## src/rtl/cpu_pkg.sv

```systemverilog
`default_nettype none
// ============================================================================
//  Package     : cpu_pkg
//  Description : Shared encodings for the 16-bit MSP430-style core front end.
//                Holds the sequencer state codes, the jump opcode, the eight
//                jump condition codes and the status-flag bit positions
//                inside the 4-bit {V,N,Z,C} flag vector.
//  Revision    : 1.0 - initial release
// ============================================================================
package cpu_pkg;

    // ------------------------------------------------------------------------
    // Sequencer state encoding (also exported on the fsm_state debug port)
    // ------------------------------------------------------------------------
    localparam logic [2:0] S_RESET  = 3'd0;
    localparam logic [2:0] S_FETCH  = 3'd1;
    localparam logic [2:0] S_DECODE = 3'd2;
    localparam logic [2:0] S_ISSUE  = 3'd3;
    localparam logic [2:0] S_WAIT   = 3'd4;

    // ------------------------------------------------------------------------
    // Jump format: instr[15:13] = JMP_OPC, instr[12:10] = condition,
    // instr[9:0] = signed word offset relative to the already-advanced PC.
    // ------------------------------------------------------------------------
    localparam logic [2:0] JMP_OPC  = 3'b001;

    localparam logic [2:0] COND_JNE = 3'b000;   // !Z
    localparam logic [2:0] COND_JEQ = 3'b001;   //  Z
    localparam logic [2:0] COND_JNC = 3'b010;   // !C
    localparam logic [2:0] COND_JC  = 3'b011;   //  C
    localparam logic [2:0] COND_JN  = 3'b100;   //  N
    localparam logic [2:0] COND_JGE = 3'b101;   // !(N ^ V)
    localparam logic [2:0] COND_JL  = 3'b110;   //  N ^ V
    localparam logic [2:0] COND_JMP = 3'b111;   // always

    // ------------------------------------------------------------------------
    // Bit positions inside flags[3:0] = {V,N,Z,C}
    // ------------------------------------------------------------------------
    localparam int FLG_C = 0;
    localparam int FLG_Z = 1;
    localparam int FLG_N = 2;
    localparam int FLG_V = 3;

    // True when the instruction word belongs to the jump group.
    function automatic logic is_jump(input logic [15:0] word);
        return (word[15:13] == JMP_OPC);
    endfunction

endpackage : cpu_pkg
`default_nettype wire

```

## src/rtl/jump_cond_eval.sv

```systemverilog
`default_nettype none
// ============================================================================
//  Module      : jump_cond_eval
//  Description : Purely combinational jump-condition evaluator. Decides
//                whether a jump with condition code `cond` is taken given
//                the current status flags.
//  Ports       :
//      cond   in  3   jump condition field (instr[12:10])
//      flags  in  4   status flags {V,N,Z,C}
//      take   out 1   1 = jump taken
//  Revision    : 1.0 - initial release
// ============================================================================
module jump_cond_eval
    import cpu_pkg::*;
(
    input  logic [2:0] cond,
    input  logic [3:0] flags,
    output logic       take
);

    logic flag_c;
    logic flag_z;
    logic flag_n;
    logic flag_v;

    assign flag_c = flags[FLG_C];
    assign flag_z = flags[FLG_Z];
    assign flag_n = flags[FLG_N];
    assign flag_v = flags[FLG_V];

    always_comb begin
        take = 1'b0;
        case (cond)
            COND_JNE: take = ~flag_z;
            COND_JEQ: take =  flag_z;
            COND_JNC: take = ~flag_c;
            COND_JC:  take =  flag_c;
            COND_JN:  take =  flag_n;
            // Signed comparisons: N^V is the true sign of the subtraction
            // result once overflow is taken into account.
            COND_JGE: take = ~(flag_n ^ flag_v);
            COND_JL:  take =  (flag_n ^ flag_v);
            COND_JMP: take = 1'b1;
            default:  take = 1'b0;
        endcase
    end

endmodule : jump_cond_eval
`default_nettype wire

```

## src/rtl/pc_sequencer.sv

```systemverilog
`default_nettype none
// ============================================================================
//  Module      : pc_sequencer
//  Description : Program-counter sequencer for the 16-bit MSP430-style core.
//                Owns the PC, runs the instruction-memory fetch handshake,
//                resolves every jump locally from the status flags and hands
//                all other instructions to the control unit over valid/ready,
//                then waits for retire. Strictly one instruction in flight.
//  Ports       :
//      clk           in   1     system clock, rising edge
//      rst_n         in   1     asynchronous active-low reset
//      imem_req      out  1     fetch request, held until imem_ack
//      imem_addr     out  PC_W  fetch address (always the PC)
//      imem_ack      in   1     fetch data valid this cycle
//      imem_rdata    in   16    fetched instruction word
//      instr_valid   out  1     instruction valid to the control unit
//      instr         out  16    issued instruction, stable while valid
//      instr_ready   in   1     control unit accepts instr
//      retire        in   1     control unit finished; flags are current
//      redirect_en   in   1     with retire: load redirect_pc into the PC
//      redirect_pc   in   PC_W  redirect target (bit 0 is forced to 0)
//      flags         in   4     status flags {V,N,Z,C}
//      pc            out  PC_W  current PC (address of the next fetch)
//      branch_taken  out  1     one-cycle pulse when a jump is taken
//      fsm_state     out  3     current sequencer state, debug only
//  Revision    : 1.0 - initial release
// ============================================================================
module pc_sequencer
    import cpu_pkg::*;
#(
    parameter int              PC_W     = 16,
    parameter logic [PC_W-1:0] RESET_PC = PC_W'(16'hC000),
    parameter int              OFF_W    = 10
) (
    input  logic            clk,
    input  logic            rst_n,

    output logic            imem_req,
    output logic [PC_W-1:0] imem_addr,
    input  logic            imem_ack,
    input  logic [15:0]     imem_rdata,

    output logic            instr_valid,
    output logic [15:0]     instr,
    input  logic            instr_ready,
    input  logic            retire,
    input  logic            redirect_en,
    input  logic [PC_W-1:0] redirect_pc,

    input  logic [3:0]      flags,

    output logic [PC_W-1:0] pc,
    output logic            branch_taken,
    output logic [2:0]      fsm_state
);

    // PC values are halfword aligned; bit 0 is cleared wherever a PC is loaded.
    localparam logic [PC_W-1:0] PC_ALIGN_MASK = ~PC_W'(1);

    // ------------------------------------------------------------------------
    // Internal state
    // ------------------------------------------------------------------------
    logic [2:0]      state;
    logic [2:0]      state_next;
    logic [15:0]     ir;            // word captured on the fetch handshake

    logic            ir_is_jump;
    logic            cond_take;
    logic            jump_take;
    logic [PC_W-1:0] pc_plus2;
    logic [PC_W-1:0] jump_disp;
    logic [PC_W-1:0] jump_target;

    // ------------------------------------------------------------------------
    // Jump resolution
    // ------------------------------------------------------------------------
    jump_cond_eval u_jump_cond_eval (
        .cond  (ir[12:10]),
        .flags (flags),
        .take  (cond_take)
    );

    assign ir_is_jump = is_jump(ir);
    assign jump_take  = ir_is_jump & cond_take;

    // Word offset -> byte displacement: sign-extend and shift left by one.
    // The PC has already been advanced past the jump word when this is used,
    // so the target is relative to the following instruction.
    assign jump_disp   = {{(PC_W-OFF_W-1){ir[OFF_W-1]}}, ir[OFF_W-1:0], 1'b0};
    assign jump_target = pc + jump_disp;
    assign pc_plus2    = pc + PC_W'(2);

    // ------------------------------------------------------------------------
    // FSM: state register
    // ------------------------------------------------------------------------
    always_ff @(posedge clk or negedge rst_n) begin
        if (!rst_n) begin
            state <= S_RESET;
        end else begin
            state <= state_next;
        end
    end

    // ------------------------------------------------------------------------
    // FSM: next-state logic
    // ------------------------------------------------------------------------
    always_comb begin
        state_next = state;
        case (state)
            S_RESET:  state_next = S_FETCH;
            S_FETCH:  if (imem_ack)    state_next = S_DECODE;
            // Jumps are fully resolved here and never reach the control unit.
            S_DECODE: state_next = ir_is_jump ? S_FETCH : S_ISSUE;
            S_ISSUE:  if (instr_ready) state_next = S_WAIT;
            // retire is only honoured here, so a retire coinciding with the
            // hand-off cycle in S_ISSUE is deliberately dropped.
            S_WAIT:   if (retire)      state_next = S_FETCH;
            default:  state_next = S_RESET;
        endcase
    end

    // ------------------------------------------------------------------------
    // FSM: outputs (decoded from the registered state so they drop the
    // instant rst_n is asserted)
    // ------------------------------------------------------------------------
    always_comb begin
        imem_req     = 1'b0;
        instr_valid  = 1'b0;
        branch_taken = 1'b0;
        case (state)
            S_FETCH:  imem_req     = 1'b1;
            S_DECODE: branch_taken = jump_take;
            S_ISSUE:  instr_valid  = 1'b1;
            default: ;
        endcase
    end

    // ------------------------------------------------------------------------
    // Datapath: PC, instruction register, issued instruction
    // ------------------------------------------------------------------------
    always_ff @(posedge clk or negedge rst_n) begin
        if (!rst_n) begin
            pc    <= RESET_PC & PC_ALIGN_MASK;
            ir    <= '0;
            instr <= '0;
        end else begin
            case (state)
                S_FETCH: begin
                    if (imem_ack) begin
                        ir <= imem_rdata;
                        pc <= pc_plus2;
                    end
                end
                S_DECODE: begin
                    if (ir_is_jump) begin
                        if (jump_take) begin
                            pc <= jump_target;
                        end
                    end else begin
                        instr <= ir;
                    end
                end
                S_WAIT: begin
                    if (retire && redirect_en) begin
                        pc <= redirect_pc & PC_ALIGN_MASK;
                    end
                end
                default: ;
            endcase
        end
    end

    assign imem_addr = pc;
    assign fsm_state = state;

endmodule : pc_sequencer
`default_nettype wire
```

## config.mk

```make
export PLATFORM = ihp-sg13g2
export DESIGN_NAME = pc_sequencer
export DESIGN_NICKNAME = d
export VERILOG_FILES = /design/src/rtl/cpu_pkg.sv /design/src/rtl/jump_cond_eval.sv /design/src/rtl/pc_sequencer.sv
export SDC_FILE = /design/constraint.sdc
export NUM_CORES = 1
export LEC_CHECK = 0
export ABC_CLOCK_PERIOD_IN_PS = 3200
export CORE_MARGIN = 25
export CORE_UTILIZATION = 45
export DETAILED_ROUTE_END_ITERATION = 6
export DONT_BUFFER_PORTS = 1
export PLACE_DENSITY_LB_ADDON = 0.25
export SYNTH_ARGS = -nofsm -noshare
export SYNTH_HDL_FRONTEND = slang
export SYNTH_SLANG_ARGS = --single-unit
```

## constraint.sdc

```tcl
create_clock -name clk -period 3.2 [get_ports clk]
set_clock_uncertainty 0.1 [all_clocks]
set_input_delay 0.64 -clock clk [delete_from_list [all_inputs] [get_ports clk]]
set_output_delay 0.64 -clock clk [all_outputs]
set_load 0.02 [all_outputs]
```

## ihp-sg13g2_excerpts/config.mk

```make
# From ihp-sg13g2/config.mk (excerpt)
# A value set with ?= is a default, which the design's own settings replace.
export DONT_USE_CELLS += \
sg13g2_lgcp_1 \
sg13g2_sighold \
sg13g2_slgcp_1 \
sg13g2_dfrbp_2
export IO_PLACER_V ?= Metal2
export IO_PLACER_H ?= Metal3
export MIN_ROUTING_LAYER    ?= Metal2
export MAX_ROUTING_LAYER    ?= Metal5
```

## ihp-sg13g2_excerpts/tech.lef

```lef
# From ihp-sg13g2/lef/sg13g2_tech.lef (excerpt)
LAYER Metal2
  TYPE ROUTING ;
  DIRECTION VERTICAL ;
  PITCH 0.48 ;
  WIDTH 0.20 ;
END Metal2
LAYER Metal3
  TYPE ROUTING ;
  DIRECTION HORIZONTAL ;
  PITCH 0.42 ;
  WIDTH 0.20 ;
END Metal3
LAYER Metal4
  TYPE ROUTING ;
  DIRECTION VERTICAL ;
  PITCH 0.48 ;
  WIDTH 0.20 ;
END Metal4
LAYER Metal5
  TYPE ROUTING ;
  DIRECTION HORIZONTAL ;
  PITCH 0.42 ;
  WIDTH 0.20 ;
END Metal5
# From ihp-sg13g2/lef/sg13g2_stdcell.lef (excerpt)
SITE CoreSite
  CLASS CORE ;
  SIZE 0.48 BY 3.78 ;
END CoreSite
```

## ihp-sg13g2_excerpts/setRC.tcl

```tcl
# From ihp-sg13g2/setRC.tcl (excerpt)
# kohm/um and pF/um, for estimates until the routed wires are extracted.
set_layer_rc -layer Metal2 -resistance 2.53519E-03 -capacitance 1.69121E-04
set_layer_rc -layer Metal3 -resistance 1.54329E-03 -capacitance 1.82832E-04
set_layer_rc -layer Metal4 -resistance 6.31424E-04 -capacitance 1.66454E-04
set_layer_rc -layer Metal5 -resistance 6.84051E-04 -capacitance 8.57431E-05
set_wire_rc -signal -resistance 2.07259E-03 -capacitance 1.73072E-04
set_wire_rc -clock -resistance 2.48603E-03 -capacitance 1.44812E-04
```

## ihp-sg13g2_excerpts/cells.lib

```liberty
/* Parts of the Liberty data used for synthesis and timing (excerpt, values as in the source).
   Cells: for some kinds of gate, the type with the most instances after synthesis of run 1. It also
   covers part of the worst setup path after synthesis of run 1. Delay tables are given for some
   arcs of that path, cut to the rows and columns near its slews and loads. Of an arc's conditions,
   only those that set its delay on the path are kept. Further tables are examples, with their first
   few index points only. Other cells, attributes and tables are omitted. */
/* ihp-sg13g2/lib/sg13g2_stdcell_typ_1p20V_25C.lib */
library (sg13g2_stdcell_typ_1p20V_25C) {
  delay_model : table_lookup;
  capacitive_load_unit (1,pf);
  leakage_power_unit : "1pW";
  time_unit : "1ns";
  voltage_unit : "1V";
  nom_temperature : 25;
  nom_voltage : 1.2;
  operating_conditions (sg13g2_stdcell_typ_1p20V_25C) {
    process : 1;
    temperature : 25;
    voltage : 1.2;
  }
  lu_table_template (TIMING_DELAY_7x7ds1) {
    variable_1 : input_net_transition;
    variable_2 : total_output_net_capacitance;
  }
  power_lut_template (passive_POWER_7x1ds1) {
    variable_1 : input_transition_time;
  }
  cell (sg13g2_a221oi_1) {
    area : 14.5152;
    pin (Y) {
      direction : "output";
      function : "!((A1*A2)+(B1*B2)+C1)";
      timing () {
        related_pin : "A1";
        timing_sense : negative_unate;
        timing_type : combinational;
        when : "(A2 * B1 * !B2 * !C1)";
        cell_rise (TIMING_DELAY_7x7ds1) {
          index_1 ("0.0186, 0.0966, 0.174");
          index_2 ("0.001, 0.0234");
          values ( \
            "0.10679, 0.30735", \
            "0.135137, 0.3378", \
            "0.154811, 0.360753" \
          );
        }
      }
    }
    pin (A1) {
      direction : "input";
      capacitance : 0.00296655;
    }
    pin (A2) {
      direction : "input";
      capacitance : 0.00300247;
    }
    pin (B1) {
      direction : "input";
      capacitance : 0.00292453;
    }
    pin (B2) {
      direction : "input";
      capacitance : 0.00302059;
    }
    pin (C1) {
      direction : "input";
      capacitance : 0.0028559;
    }
  }
  cell (sg13g2_buf_1) {
    area : 7.2576;
    cell_leakage_power : 110.317;
    pin (X) {
      direction : "output";
      function : "A";
    }
    pin (A) {
      direction : "input";
      capacitance : 0.00226339;
    }
  }
  cell (sg13g2_buf_4) {
    area : 14.5152;
    pin (X) {
      direction : "output";
      function : "A";
      timing () {
        related_pin : "A";
        timing_sense : positive_unate;
        timing_type : combinational;
        cell_fall (TIMING_DELAY_7x7ds1) {
          index_1 ("0.0186, 0.0966");
          index_2 ("0.001, 0.0936");
          values ( \
            "0.0624446, 0.126646", \
            "0.0998451, 0.165055" \
          );
        }
      }
    }
    pin (A) {
      direction : "input";
      capacitance : 0.00370215;
    }
  }
  cell (sg13g2_dfrbpq_1) {
    area : 48.9888;
    cell_leakage_power : 510.516;
    pin (Q) {
      direction : "output";
      function : "IQ";
      timing () {
        related_pin : "CLK";
        timing_sense : non_unate;
        timing_type : rising_edge;
        cell_rise (TIMING_DELAY_7x7ds1) {
          index_1 ("0.0186, 0.0966");
          index_2 ("0.001, 0.0234, 0.039");
          values ( \
            "0.156312, 0.221556, 0.264872", \
            "0.193883, 0.259702, 0.303134" \
          );
        }
      }
    }
    pin (CLK) {
      direction : "input";
      capacitance : 0.00276968;
      internal_power () {
        rise_power (passive_POWER_7x1ds1) {
          index_1 ("0.0186, 0.0966, 0.174");
          values ( \
            "0.0110468, 0.0106605, 0.0106869" \
          );
        }
      }
    }
    pin (D) {
      direction : "input";
      capacitance : 0.00141962;
    }
    pin (RESET_B) {
      direction : "input";
      capacitance : 0.00508666;
    }
    ff (IQ,IQN) {
      clear : "RESET_B'";
      clocked_on : "CLK";
      next_state : "D";
    }
  }
  cell (sg13g2_mux2_1) {
    area : 18.144;
    pin (X) {
      direction : "output";
      function : "(!S*A0)+(S*A1)";
      timing () {
        related_pin : "S";
        timing_sense : negative_unate;
        timing_type : combinational;
        when : "(A0 * !A1)";
        cell_fall (TIMING_DELAY_7x7ds1) {
          index_1 ("0.0966, 0.174");
          index_2 ("0.001, 0.0234");
          values ( \
            "0.171992, 0.237997", \
            "0.193266, 0.259153" \
          );
        }
      }
    }
    pin (A0) {
      direction : "input";
      capacitance : 0.00278055;
    }
    pin (A1) {
      direction : "input";
      capacitance : 0.00288461;
    }
    pin (S) {
      direction : "input";
      capacitance : 0.00505031;
    }
  }
  cell (sg13g2_nand2_2) {
    area : 10.8864;
    pin (Y) {
      direction : "output";
      function : "!(A*B)";
      timing () {
        related_pin : "B";
        timing_sense : negative_unate;
        timing_type : combinational;
        cell_fall (TIMING_DELAY_7x7ds1) {
          index_1 ("0.0966, 0.174, 0.3294, 0.6408");
          index_2 ("0.001, 0.0468");
          values ( \
            "0.0573555, 0.170153", \
            "0.0707263, 0.201703", \
            "0.0874377, 0.253501", \
            "0.109149, 0.33448" \
          );
        }
      }
    }
    pin (A) {
      direction : "input";
      capacitance : 0.00559162;
    }
    pin (B) {
      direction : "input";
      capacitance : 0.00571313;
    }
  }
  cell (sg13g2_nor2_1) {
    area : 7.2576;
    cell_leakage_power : 82.9235;
    pin (Y) {
      direction : "output";
      function : "!(A+B)";
    }
    pin (A) {
      direction : "input";
      capacitance : 0.00304068;
    }
    pin (B) {
      direction : "input";
      capacitance : 0.00291906;
    }
  }
  cell (sg13g2_o21ai_1) {
    area : 9.072;
    cell_leakage_power : 126.64;
    pin (Y) {
      direction : "output";
      function : "!((A1+A2)*B1)";
    }
    pin (A1) {
      direction : "input";
      capacitance : 0.00337155;
    }
    pin (A2) {
      direction : "input";
      capacitance : 0.0033406;
    }
    pin (B1) {
      direction : "input";
      capacitance : 0.00320963;
    }
  }
}
```

=== After elaboration in Yosys (flattened, before gate mapping) ===
Cells that the tools add are included.

* $add $sub $neg: 2
* $mul: 0
* Divide/modulo/power cells: 0
* $lt $le $gt $ge: 0
* Equality and inequality tests: 18
* Shift operators: 0
* Muxes and demuxes: 14
* Bitwise operators: 6
* Reduce and logical (&&, ||, !) cells: 8

{| class="wikitable"
|+ Operators by type and width
! operator !! number
|-
| 16-bit two-way mux || 4
|-
| 16-bit case mux with 3 select lines || 1
|-
| 16-bit adder || 1
|-
| 16-bit by 2-bit adder with 16-bit output (second input constant) || 1
|-
| 3-bit == test (second input constant) || 5
|-
| 3-bit case mux with 5 select lines || 1
|-
| 3-bit by 2-bit == test with 1-bit output (second input constant) || 4
|-
| 2-bit inequality test (second input constant) || 6
|-
| 3-bit by 1-bit == test with 1-bit output (second input constant) || 3
|-
| 3-bit two-way mux || 3
|-
| 1-bit case mux with 8 select lines || 1
|-
| 3-bit zero test || 2
|-
| 5-bit AND reduction || 1
|-
| 1-bit NOT || 4
|-
| 2-bit AND reduction || 2
|-
| 1-bit two-way mux || 3
|-
| 3-bit AND reduction || 1
|-
| 3-bit nonzero test || 1
|-
| 2-bit two-way mux || 1
|-
| 1-bit bitwise AND || 1
|-
| 1-bit logical AND || 1
|-
| 1-bit bitwise XOR || 1
|}

* Flip-flop bits (word level): 51
* Bits in latches: 0
* Memory bits (writable): 0
* Bits in read-only memories: 0
* Input bits: 42
* Output and inout bits: 54
* Word-level logic and storage cells: 52
* Memories kept: 0

=== Depth between registers and ports, before layout ===
Gate-level depths: netlist of run 1.

* Depth after elaboration: 7
* Mapped depth: 14
* Gate-level depth less buffers: 11

=== Hierarchy ===
A second synthesis of run 1 with hierarchy kept.

* Cell total of the unflattened synthesis: 381
* Area, all modules: 5692.9 sq um

{| class="wikitable"
|+ Modules (own cells, without submodules)
! module !! instances !! cells each !! area an instance (sq um) !! sequential area each (sq um)
|-
| pc_sequencer || 1 || 368 || 5565.9 || 2449.4
|-
| jump_cond_eval || 1 || 13 || 127.0 || 0.0
|}

=== Worst setup path after synthesis of run 1 ===
No wires, ideal clock.

* Path type: reg2reg
* From: register state[1] (netlist: fsm_state[1])
* To: register pc[12] (netlist: imem_addr[12])
* Setup time: 0.129 ns
* Data arrival time: 2.149 ns
* Required time: 2.971 ns
* Path slack: 0.822 ns
* Cell stages (with the launch flop): 14
* Buffers on the path: 2
* Clock period less this slack: 2.378 ns
* Cells stage by stage: dfrbpq_1 > nor2b_2 > a21oi_1 > and3_2 > or4_1 > buf_4 > a221oi_1 > a221oi_1 > buf_4 > a221oi_1 > nand2_2 > a221oi_1 > mux2_1 > nor3_1

* Word-level cells in the longest chain between the ends: 3
* Elaborated cells between the ends (all ways): 10
* Those cells by class: eq/ne (7); mux (1); reduce/logical (2)

{| class="wikitable"
|+ RTL lines
! what !! line !! text
|-
| start, declared || pc_sequencer.sv:63 || <nowiki>logic [2:0] state;</nowiki>
|-
| start signal, assigned || pc_sequencer.sv:100 || <nowiki>state <= state_next;</nowiki>
|-
| 3-bit == test (tied with other cells) || pc_sequencer.sv:147 || <nowiki>case (state)</nowiki>
|-
| 2-bit inequality test (no line) or 3-bit nonzero test (tied branches) || -- ||
|-
| 5-bit AND reduction (no line) || -- ||
|-
| end signal, assigned || pc_sequencer.sv:143 || <nowiki>pc <= RESET_PC & PC_ALIGN_MASK;</nowiki>
|-
| end signal, assigned || pc_sequencer.sv:151 || <nowiki>pc <= pc_plus2;</nowiki>
|-
| end signal, assigned || pc_sequencer.sv:157 || <nowiki>pc <= jump_target;</nowiki>
|-
| end, declared || pc_sequencer.sv:52 || <nowiki>output logic [PC_W-1:0] pc,</nowiki>
|}

Several ways; a longest one is shown, not always the timed one.
A chain may end at the register's enable or synchronous reset.

=== Final worst setup path of run 1 ===
Ends and elaborated chain as after synthesis.

=== The excerpt's cells in the synthesized netlist of run 1 ===
{| class="wikitable"
|+ Instances and area
! library cell !! number !! total area (sq um)
|-
| o21ai_1 || 54 || 489.9
|-
| dfrbpq_1 || 50 || 2449.4
|-
| buf_1 || 41 || 297.6
|-
| nor2_1 || 35 || 254.0
|-
| mux2_1 || 31 || 562.5
|-
| a221oi_1 || 10 || 145.2
|-
| buf_4 || 4 || 58.1
|-
| nand2_2 || 1 || 10.9
|-
| types not in the excerpt (27) || 201 || 1862.7
|-
| all cells || 427 || 6130.2
|}

=== Slew, load and delay along the worst setup path after synthesis of run 1 ===
No wires, ideal clock.

* Path type: reg2reg
* Launch clock arrival: 0.0000 ns

{| class="wikitable"
|+ Arc by arc
! library cell !! timing arc !! edge in and out !! slew at the input (ns) !! fanout !! load (pF) !! cell delay (ns) !! output arrival (ns)
|-
| dfrbpq_1 || CLK to Q || rise to rise || 0.0000 || 6 || 0.0378 || 0.2525 || 0.2525
|-
| nor2b_2 || B_N to Y || rise to rise || 0.1609 || 5 || 0.0152 || 0.1797 || 0.4322
|-
| a21oi_1 || A1 to Y || rise to fall || 0.0822 || 5 || 0.0145 || 0.1268 || 0.5590
|-
| and3_2 || B to X || fall to fall || 0.1087 || 3 || 0.0082 || 0.1334 || 0.6924
|-
| or4_1 || A to X || fall to fall || 0.0314 || 1 || 0.0036 || 0.2005 || 0.8930
|-
| buf_4 || A to X || fall to fall || 0.0439 || 8 || 0.0236 || 0.0903 || 0.9833
|-
| a221oi_1 || B1 to Y || fall to rise || 0.0336 || 3 || 0.0076 || 0.1597 || 1.1429
|-
| a221oi_1 || A2 to Y || rise to fall || 0.1638 || 1 || 0.0036 || 0.1218 || 1.2647
|-
| buf_4 || A to X || fall to fall || 0.0848 || 7 || 0.0204 || 0.1078 || 1.3725
|-
| a221oi_1 || A1 to Y || fall to rise || 0.0325 || 2 || 0.0090 || 0.1840 || 1.5565
|-
| nand2_2 || B to Y || rise to fall || 0.1820 || 6 || 0.0260 || 0.1441 || 1.7006
|-
| a221oi_1 || A1 to Y || fall to rise || 0.1039 || 1 || 0.0051 || 0.1741 || 1.8747
|-
| mux2_1 || S to X || rise to fall || 0.1338 || 1 || 0.0030 || 0.1883 || 2.0630
|-
| nor3_1 || A to Y || fall to rise || 0.0358 || 1 || 0.0014 || 0.0860 || 2.1490
|}

* Data arrival time: 2.1490 ns
* Required time: 2.9706 ns
* Path slack: 0.8216 ns

==> results_dict.tcl, run 1 <==
set metrics [dict create \
    antenna_found_initial 0 \
    nWellTaps 0 \
    yosys.area_share.simple 0.225 \
    ys_top_cells_by_area "dfrbpq_1 (40%), mux2_1 (9.2%), o21ai_1 (8.0%), buf_1 (4.9%), nor2_1 (4.1%)" \
    maxCapViolations 0 \
    yosys_warnings 1 \
    holdPathEnd "ir[13]$_DFFE_PN0P_" \
    synth-seq-cells 50 \
    netlist_instances 427 \
    via_count 3002 \
    coreArea_mm2 0.0132 \
    drt-total-wl_mm 13.6 \
    critPathMaxFanout 8 \
    clockBufferDepth 2 \
    synth-seq-area-share 0.400 \
    synth_common_cells "o21ai_1 (54), dfrbpq_1 (50), buf_1 (41)" \
    cts_buffers 9 \
    wl_per_cell_um 32.2 \
    detail_route.vias_per_cell 7.10 \
    synth_top_area_share 0.400 \
    slew_headroom 0.813 \
    ir_drop_mv 5.63 \
    globalRouteOverflowTotal 0 \
    row_count 30 \
    ant_nets 0 \
    cts_root_buf "buf_4" \
    clk_latency_ns 0.24 \
    dr.pass1.iters 4 \
    layoutNonFillerInstCount 423 \
    power_w 0.00287 \
    die_w_um 167 \
    regToRegSetupSlack_ns 0.44 \
    leakagePower_nw 469 \
    drc 0 \
    ys_types 35 \
    placed_cells 408 \
    cts_tree "built" \
    hpwl_mm 10.6 \
    yosysMostFrequentCell "o21ai_1" \
    final_nets 461 \
    io_buffers 0 \
    grt_pass1_vias 2983 \
    clkTransAtPathRegs_ns 0.05 \
    postCtsSetupBuffers 0 \
    clock.fmax_mhz 362 \
    grt.total_usage 0.0662 \
    die_y_um 167 \
    start_kind "register" \
    reg2reg_from "fsm_state[1]$_DFFE_PN0P_" \
    worstPathArrival_ns 2.77 \
    ios 96 \
    synth_compound_area_frac 0.188 \
    layout_min_cycle_time_ns 2.76 \
    synth_xor_xnor_area_share 0.00710 \
    synth.largest_area_cell "dfrbpq_1" \
    area_growth_pct -0.414 \
    drv_fanout 0 \
    drt_iter0_markers 214 \
    critPathRequiredTime_ns 3.21 \
    rsz0062_at_grt "false" \
    cts-htree-levels 3 \
    r2r.worst_path.cells 11 \
    synthMuxAreaShare 0.0918 \
    synthesis.area_mm2 0.00613 \
    finalSetupTns_ns 0 \
    final.fill_count 785 \
    min_path_type "reg2reg" \
    grt_pass1_wl_mm 21.1 \
    hold_viol 0 \
    tightestPinTransition_ns 0.468 \
    status "complete, no violations" \
    hp-start "ir[13]$_DFFE_PN0P_" \
    crit_type "reg2reg" \
    place_congestion 0.492 \
    synth_ff_type "dfrbpq_1" \
    finalCritPeriodShare 0.863 \
    antenna_cells 0 \
    cts_resized 0 \
    rr_endpoint "imem_addr[12]$_DFFE_PN0P_" \
    synth_area_per_cell_um2 14.4 \
    grt_max_degree 51 \
    die_area_mm2 0.0278 \
    hold_depth 2 \
    slew_viol_final 0 \
    endpoint_kind "register" \
    drive_gt1_frac 0.0355 \
    power.density_mw_per_mm2 471 \
    clkSinkCount 50 \
    cts_hold_buf 0 \
    initial_core_util 0.465 \
    synth_comb_area_leader "simple AND/OR/NAND/NOR gates" \
    setup_viol 0 \
]
==> power by group <==
group / internal (W) / total, W / switching (W)
Combinational: 0.000440 / 0.00106 / 0.000622
Sequential: 0.00123 / 0.00156 / 0.000326
Clock: 0.000110 / 0.000256 / 0.000146
==> cells in the final DEF, fill, tap and decap left out, types with 13 or more instances in the layout <==
cell type   n
a21oi_1    27
dfrbpq_1   50
inv_1      30
nor2_1     35
a22oi_1    17
and2_1     14
mux2_1     31
o21ai_1    54
nor3_1     15
buf_1      29
nand3_1    13
nand2_1    34
==> final cells by class <==
class                      instances  area (um2)  area share
sequential                        50        2450       0.401
clock buffer                       9         131      0.0214
multi-input combinational        303        3140       0.514
inverter                          24         131      0.0214
tie                                2        14.5     0.00238
timing repair buffer              29         210      0.0345
clock inverter                     6        32.7     0.00535
==> metal layers <==
layer / global-route usage / vias up / routed length [um]
Metal1: - / 1502 / -
Metal2: 0.165 / 1393 / 6850
Metal3: 0.105 / 105 / 6100
Metal4: 0.00143 / 2 / 668
Metal5: 0 / - / 5
==> registers in the layout, summed over array words and instances, names as in the netlist <==
name and flops:
instr 16, fsm_state 3, imem_addr 15, ir 16
==> through the flow <==
stage	util	worst slack, ns	cell area, um2	hold WS [ns]
floorplan	-	0.822	6140	0.192
global placement	0.451	0.476	5940	0.212
detailed placement	0.451	0.499	5940	0.216
CTS	0.463	0.476	6110	0.231
global route	0.463	0.164	6110	0.252
finish	0.463	0.437	6110	0.238
==> worst max-delay path: stages, from the launching register on <==
cell and delay [ns]:
dfrbpq_1 0.30, nor2b_2 0.23, a21oi_1 0.18, and3_2 0.15, or4_1 0.31, a221oi_1 0.25, a221oi_1 0.17, a221oi_1 0.26
nand2_2 0.19, a221oi_1 0.20, mux2_1 0.19, nor3_1 0.09
==> cell families after synthesis <==
family                 count (synthesis)
flip-flops                            50
other                                  1
XOR/XNOR                               3
AO/OA/AOI/OAI                        115
buffers and inverters                 73
AND/OR/NAND/NOR                      154
multiplexers                          31
==> worst max path at each step <==
stage                                   startpoint  slack [ns]                   endpoint
after floorplan           fsm_state[1]$_DFFE_PN0P_        0.82  imem_addr[12]$_DFFE_PN0P_
after global placement    fsm_state[1]$_DFFE_PN0P_        0.48  imem_addr[12]$_DFFE_PN0P_
after detailed placement  fsm_state[1]$_DFFE_PN0P_        0.50  imem_addr[12]$_DFFE_PN0P_
after CTS                 fsm_state[1]$_DFFE_PN0P_        0.48  imem_addr[12]$_DFFE_PN0P_
after global routing      fsm_state[1]$_DFFE_PN0P_        0.16  imem_addr[12]$_DFFE_PN0P_
final                     fsm_state[1]$_DFFE_PN0P_        0.44  imem_addr[12]$_DFFE_PN0P_
Note: power is estimated with default switching activity, not from simulation.
==> run 2, diff against run 1 <==
- ABC_CLOCK_PERIOD_IN_PS: 3200 -> 3590
- clock period: 3.2 -> 3.59 ns (I/O delays scaled with it)
==> results_dict.tcl, run 2 (synthesized netlist as in run 1, its figures left out) <==
set metrics [dict create \
    finalCritPeriodShare 0.834 \
    clkSinkCount 50 \
    critPathMaxFanout 8 \
    hold_depth 2 \
    clock.fmax_mhz 334 \
    die_y_um 167 \
    via_count 2981 \
    antenna_cells 0 \
    nWellTaps 0 \
    place_congestion 0.494 \
    r2r.worst_path.cells 11 \
    maxCapViolations 0 \
    rsz0062_at_grt "false" \
    endpoint_kind "register" \
    min_path_type "reg2reg" \
    ios 96 \
    grt_pass1_wl_mm 21.2 \
    dr.pass1.iters 4 \
    drt-total-wl_mm 13.7 \
    ir_drop_mv 3.33 \
    detail_route.vias_per_cell 7.06 \
    drv_fanout 0 \
    final_nets 460 \
    io_buffers 0 \
    hold_viol 0 \
    slew_headroom 0.807 \
    finalSetupTns_ns 0 \
    layout_min_cycle_time_ns 2.99 \
    coreArea_mm2 0.0132 \
    final_common_cell "o21ai_1" \
    cts_buffers 9 \
    initial_core_util 0.465 \
    ant_nets 0 \
    crit_type "reg2reg" \
    cts_root_buf "buf_4" \
    seq_area_mm2 0.00245 \
    area_growth_pct -0.533 \
    cts_resized 0 \
    leakagePower_nw 467 \
    drive_gt1_frac 0.0355 \
    cts-htree-levels 3 \
    postCtsSetupBuffers 0 \
    antenna_found_initial 0 \
    fin_util 0.463 \
    critPathRequiredTime_ns 3.60 \
    die_w_um 167 \
    drc 0 \
    status "complete, no violations" \
    drt_iter0_markers 147 \
    worstPathArrival_ns 3.00 \
    setup_viol 0 \
    multi_input_area_mm2 0.00314 \
    layout_common_cells "o21ai_1 (54), dfrbpq_1 (50), nor2_1 (35)" \
    final.fill_count 797 \
    wl_per_cell_um 32.4 \
    clockBufferDepth 2 \
    grt_max_degree 51 \
    grt_pass1_vias 3010 \
    clkTransAtPathRegs_ns 0.05 \
    grt.total_usage 0.0670 \
    die_area_mm2 0.0278 \
    globalRouteOverflowTotal 0 \
    power.density_mw_per_mm2 419 \
    slew_viol_final 0 \
    tightestPinTransition_ns 0.484 \
    row_count 30 \
    hpwl_mm 10.7 \
    start_kind "register" \
    cts_hold_buf 0 \
    cts_tree "built" \
    clk_latency_ns 0.23 \
]
run 2: cell types whose count changed in the layout (fill, tap and decap cells not counted):
cell   delta
buf_1     -1
run 2: worst paths after layout:
check	start	end	slack (ns)
setup / recovery	fsm_state[1]$_DFFE_PN0P_	imem_addr[11]$_DFFE_PN0P_	0.60
hold / removal	ir[14]$_DFFE_PN0P_	instr[14]$_DFFE_PN0P_	0.23
setup reg to reg	fsm_state[1]$_DFFE_PN0P_	imem_addr[11]$_DFFE_PN0P_	0.60
hold reg to reg	ir[14]$_DFFE_PN0P_	instr[14]$_DFFE_PN0P_	0.23
max in group asynchronous	rst_n	ir[3]$_DFFE_PN0P_	2.86
min in group asynchronous	rst_n	imem_addr[6]$_DFFE_PN0P_	0.48
run 2: per-stage QoR:
stage / hold WS (ns) / area, um2 / instances / power [W] / worst slack (ns)
6_report: 0.230 / 6100 / 422 / 0.00256 / 0.596
5_1_grt: 0.257 / 6100 / 422 / 0.00275 / 0.336
4_1_cts: 0.231 / 6100 / 422 / 0.00258 / 0.626
3_5_place_dp: 0.217 / 5930 / 407 / 0.00235 / 0.642
3_3_place_gp: 0.213 / 5930 / 407 / 0.00233 / 0.708
2_1_floorplan: 0.192 / 6140 / 428 / 0.00215 / 1.21
run 2: layer usage:
layer / part of all wire / wire length [um] / GRT usage
Metal5: 0.0017 / 23 / 0
Metal4: 0.040 / 548 / 0.000635
Metal3: 0.46 / 6230 / 0.108
Metal2: 0.50 / 6880 / 0.166
run 2: power by group:
group          switching [W]  internal (W)  total, W
clock               0.000128     0.0000976  0.000226
sequential          0.000277       0.00110   0.00137
combinational       0.000568      0.000389  0.000957
run 2: worst max-delay path: stages (launching register included):
cell,delay [ns]
dfrbpq_1,0.33
nor2b_2,0.23
nand2_1,0.22
nor4_1,0.29
or4_1,0.25
a221oi_1,0.15
a221oi_1,0.46
a221oi_1,0.26
nand2_2,0.15
mux2_1,0.20
mux2_1,0.14
nor3_2,0.09
run 2: area by class of cell:
cell class	instances	share of cell area
tie cells	2	0.00238
clock inverters	6	0.00536
inverters	24	0.0214
clock buffers	9	0.0214
flip-flops and latches	50	0.402
repair buffers	28	0.0333
multi-input cells	303	0.514
==> run 3, diff against run 2 <==
- ABC_CLOCK_PERIOD_IN_PS: 3590 -> 2750
- clock period: 3.59 -> 2.75 ns (I/O delays scaled with it)
==> results_dict.tcl, run 3 (synthesized netlist as in run 1, its figures left out) <==
set metrics [dict create \
    status "complete, no violations" \
    antenna_cells 0 \
    die_w_um 167 \
    placed_cells 421 \
    layout_min_cycle_time_ns 2.50 \
    detail_route.vias_per_cell 7.02 \
    row_count 30 \
    final_common_cell "o21ai_1" \
    pre_cts_ws_ns 0.265 \
    critPathMaxFanout 6 \
    maxCapViolations 0 \
    clockBufferDepth 2 \
    switching_power_w 0.00129 \
    hold_depth 1 \
    io_buffers 0 \
    power.density_mw_per_mm2 545 \
    clk_latency_ns 0.24 \
    critPathMaxStageDelay_ns 0.24 \
    antenna_found_initial 0 \
    cts_tree "built" \
    worstPathArrival_ns 2.51 \
    initial_core_util 0.465 \
    globalRouteOverflowTotal 0 \
    finalSetupTns_ns 0 \
    cp_cell_sequence "nor2b_2 -> a21oi_1 -> and3_2 -> or4_1 -> a221oi_1 -> a221oi_1 -> a221oi_1 -> nand2_2 -> a221oi_1 -> mux2_1 -> nor3_1" \
    regToRegSetupSlack_ns 0.25 \
    drt_iter0_markers 261 \
    cp_slowest_cell "a221oi_1" \
    ios 96 \
    grt_max_degree 51 \
    tightestPinTransition_ns 0.324 \
    netSwitchingFraction 0.382 \
    final_nets 474 \
    grt_pass1_wl_mm 21.3 \
    crit_type "reg2reg" \
    slew_headroom 0.871 \
    combPwrFrac 0.395 \
    slew_viol_final 0 \
    clkSinkCount 50 \
    fin_ws_ns 0.249 \
    drv_fanout 0 \
    ant_nets 0 \
    area_growth_pct 1.30 \
    clkPwrFrac 0.089 \
    layout_common_cells "o21ai_1 (54), dfrbpq_1 (50), buf_1 (42)" \
    finalCritPeriodShare 0.909 \
    cts-htree-levels 3 \
    die_area_mm2 0.0278 \
    setup_viol 0 \
    crit_top_cell "a221oi_1" \
    nWellTaps 0 \
    reg2reg_from "fsm_state[1]$_DFFE_PN0P_" \
    holdPathEnd "ir[15]$_DFFE_PN0P_" \
    min_path_type "reg2reg" \
    critPathRequiredTime_ns 2.76 \
    drc 0 \
    coreArea_mm2 0.0132 \
    p_int_w 0.00209 \
    via_count 3059 \
    die_y_um 167 \
    rr_endpoint "imem_addr[12]$_DFFE_PN0P_" \
    clkTransAtPathRegs_ns 0.05 \
    wl_per_cell_um 31.7 \
    clock.fmax_mhz 400 \
    cts_root_buf "buf_4" \
    grt.total_usage 0.0670 \
    start_kind "register" \
    place_congestion 0.491 \
    leakagePower_nw 455 \
    seqPwrFrac 0.516 \
    grt_pass1_vias 3047 \
    endpoint_kind "register" \
    ir_drop_mv 5.23 \
    drive_gt1_frac 0.0367 \
    drt-total-wl_mm 13.8 \
    layoutNonFillerInstCount 436 \
    hpwl_mm 10.8 \
    hp-start "ir[15]$_DFFE_PN0P_" \
    hold_viol 0 \
    dr.pass1.iters 4 \
    cts_buffers 9 \
    r2r.worst_path.cells 11 \
    rsz0062_at_grt "false" \
]
run 3: cell type report:
class                      count  area, um2
clock inverter                 6       32.7
sequential                    50       2450
fill                         808       6960
multi-input combinational    303       3150
clock buffer                   9        131
inverter                      24        131
tie                            2       14.5
timing repair buffer          42        305
run 3: power groups by stage:
stage / clock, W / combinational, W / sequential (W)
2_1_floorplan: 0 / 0.00114 / 0.00166
3_3_place_gp: 0 / 0.00130 / 0.00177
3_5_place_dp: 0 / 0.00133 / 0.00177
4_1_cts: 0.000312 / 0.00133 / 0.00176
5_1_grt: 0.000343 / 0.00149 / 0.00180
6_report: 0.000302 / 0.00134 / 0.00175
run 3: worst max-delay path by stage:
| stage | from | endpoint | slack, ns |
|---|---|---|---|
| floorplan | fsm_state[1]$_DFFE_PN0P_ | imem_addr[12]$_DFFE_PN0P_ | 0.37 |
| global placement | fsm_state[2]$_DFFE_PN0P_ | imem_addr[12]$_DFFE_PN0P_ | 0.29 |
| detailed placement | fsm_state[1]$_DFFE_PN0P_ | imem_addr[12]$_DFFE_PN0P_ | 0.26 |
| CTS | fsm_state[1]$_DFFE_PN0P_ | imem_addr[12]$_DFFE_PN0P_ | 0.24 |
| global route | fsm_state[1]$_DFFE_PN0P_ | imem_addr[12]$_DFFE_PN0P_ | 0.04 |
| finish | fsm_state[1]$_DFFE_PN0P_ | imem_addr[12]$_DFFE_PN0P_ | 0.25 |
run 3: critical path: cells and delay by family, from the launching register on:
family | cells | cell delay (ns)
compound gates | 5 | 1.03
flops | 1 | 0.21
simple gates | 5 | 0.84
mux | 1 | 0.20
run 3: timing repair:
| action | in CTS | in global routing |
|---|---|---|
| hold buffers | 0 | 0 |
| setup buffers | 0 | 0 |
| endpoints found under the setup margin | 0 | 1 |
| resized for setup | 0 | 1 |
run 3: metrics by stage:
| stage | util | total power (W) | instance area, um2 | hold slack (ns) |
|---|---|---|---|---|
| finish | 0.471 | 0.00339 | 6210 | 0.242 |
| global route | 0.471 | 0.00363 | 6210 | 0.249 |
| CTS | 0.471 | 0.00341 | 6200 | 0.241 |
| detailed placement | 0.458 | 0.00310 | 6040 | 0.225 |
| global placement | 0.458 | 0.00307 | 6040 | 0.212 |
| floorplan | - | 0.00281 | 6140 | 0.192 |
run 3: layer usage:
metal	part of all wire	track usage	routed length (um)	vias up
Metal1	-	-	-	1536
Metal2	0.51	0.172	7090	1425
Metal3	0.44	0.103	6100	96
Metal4	0.043	0	597	2
Metal5	0.0020	0	28	-
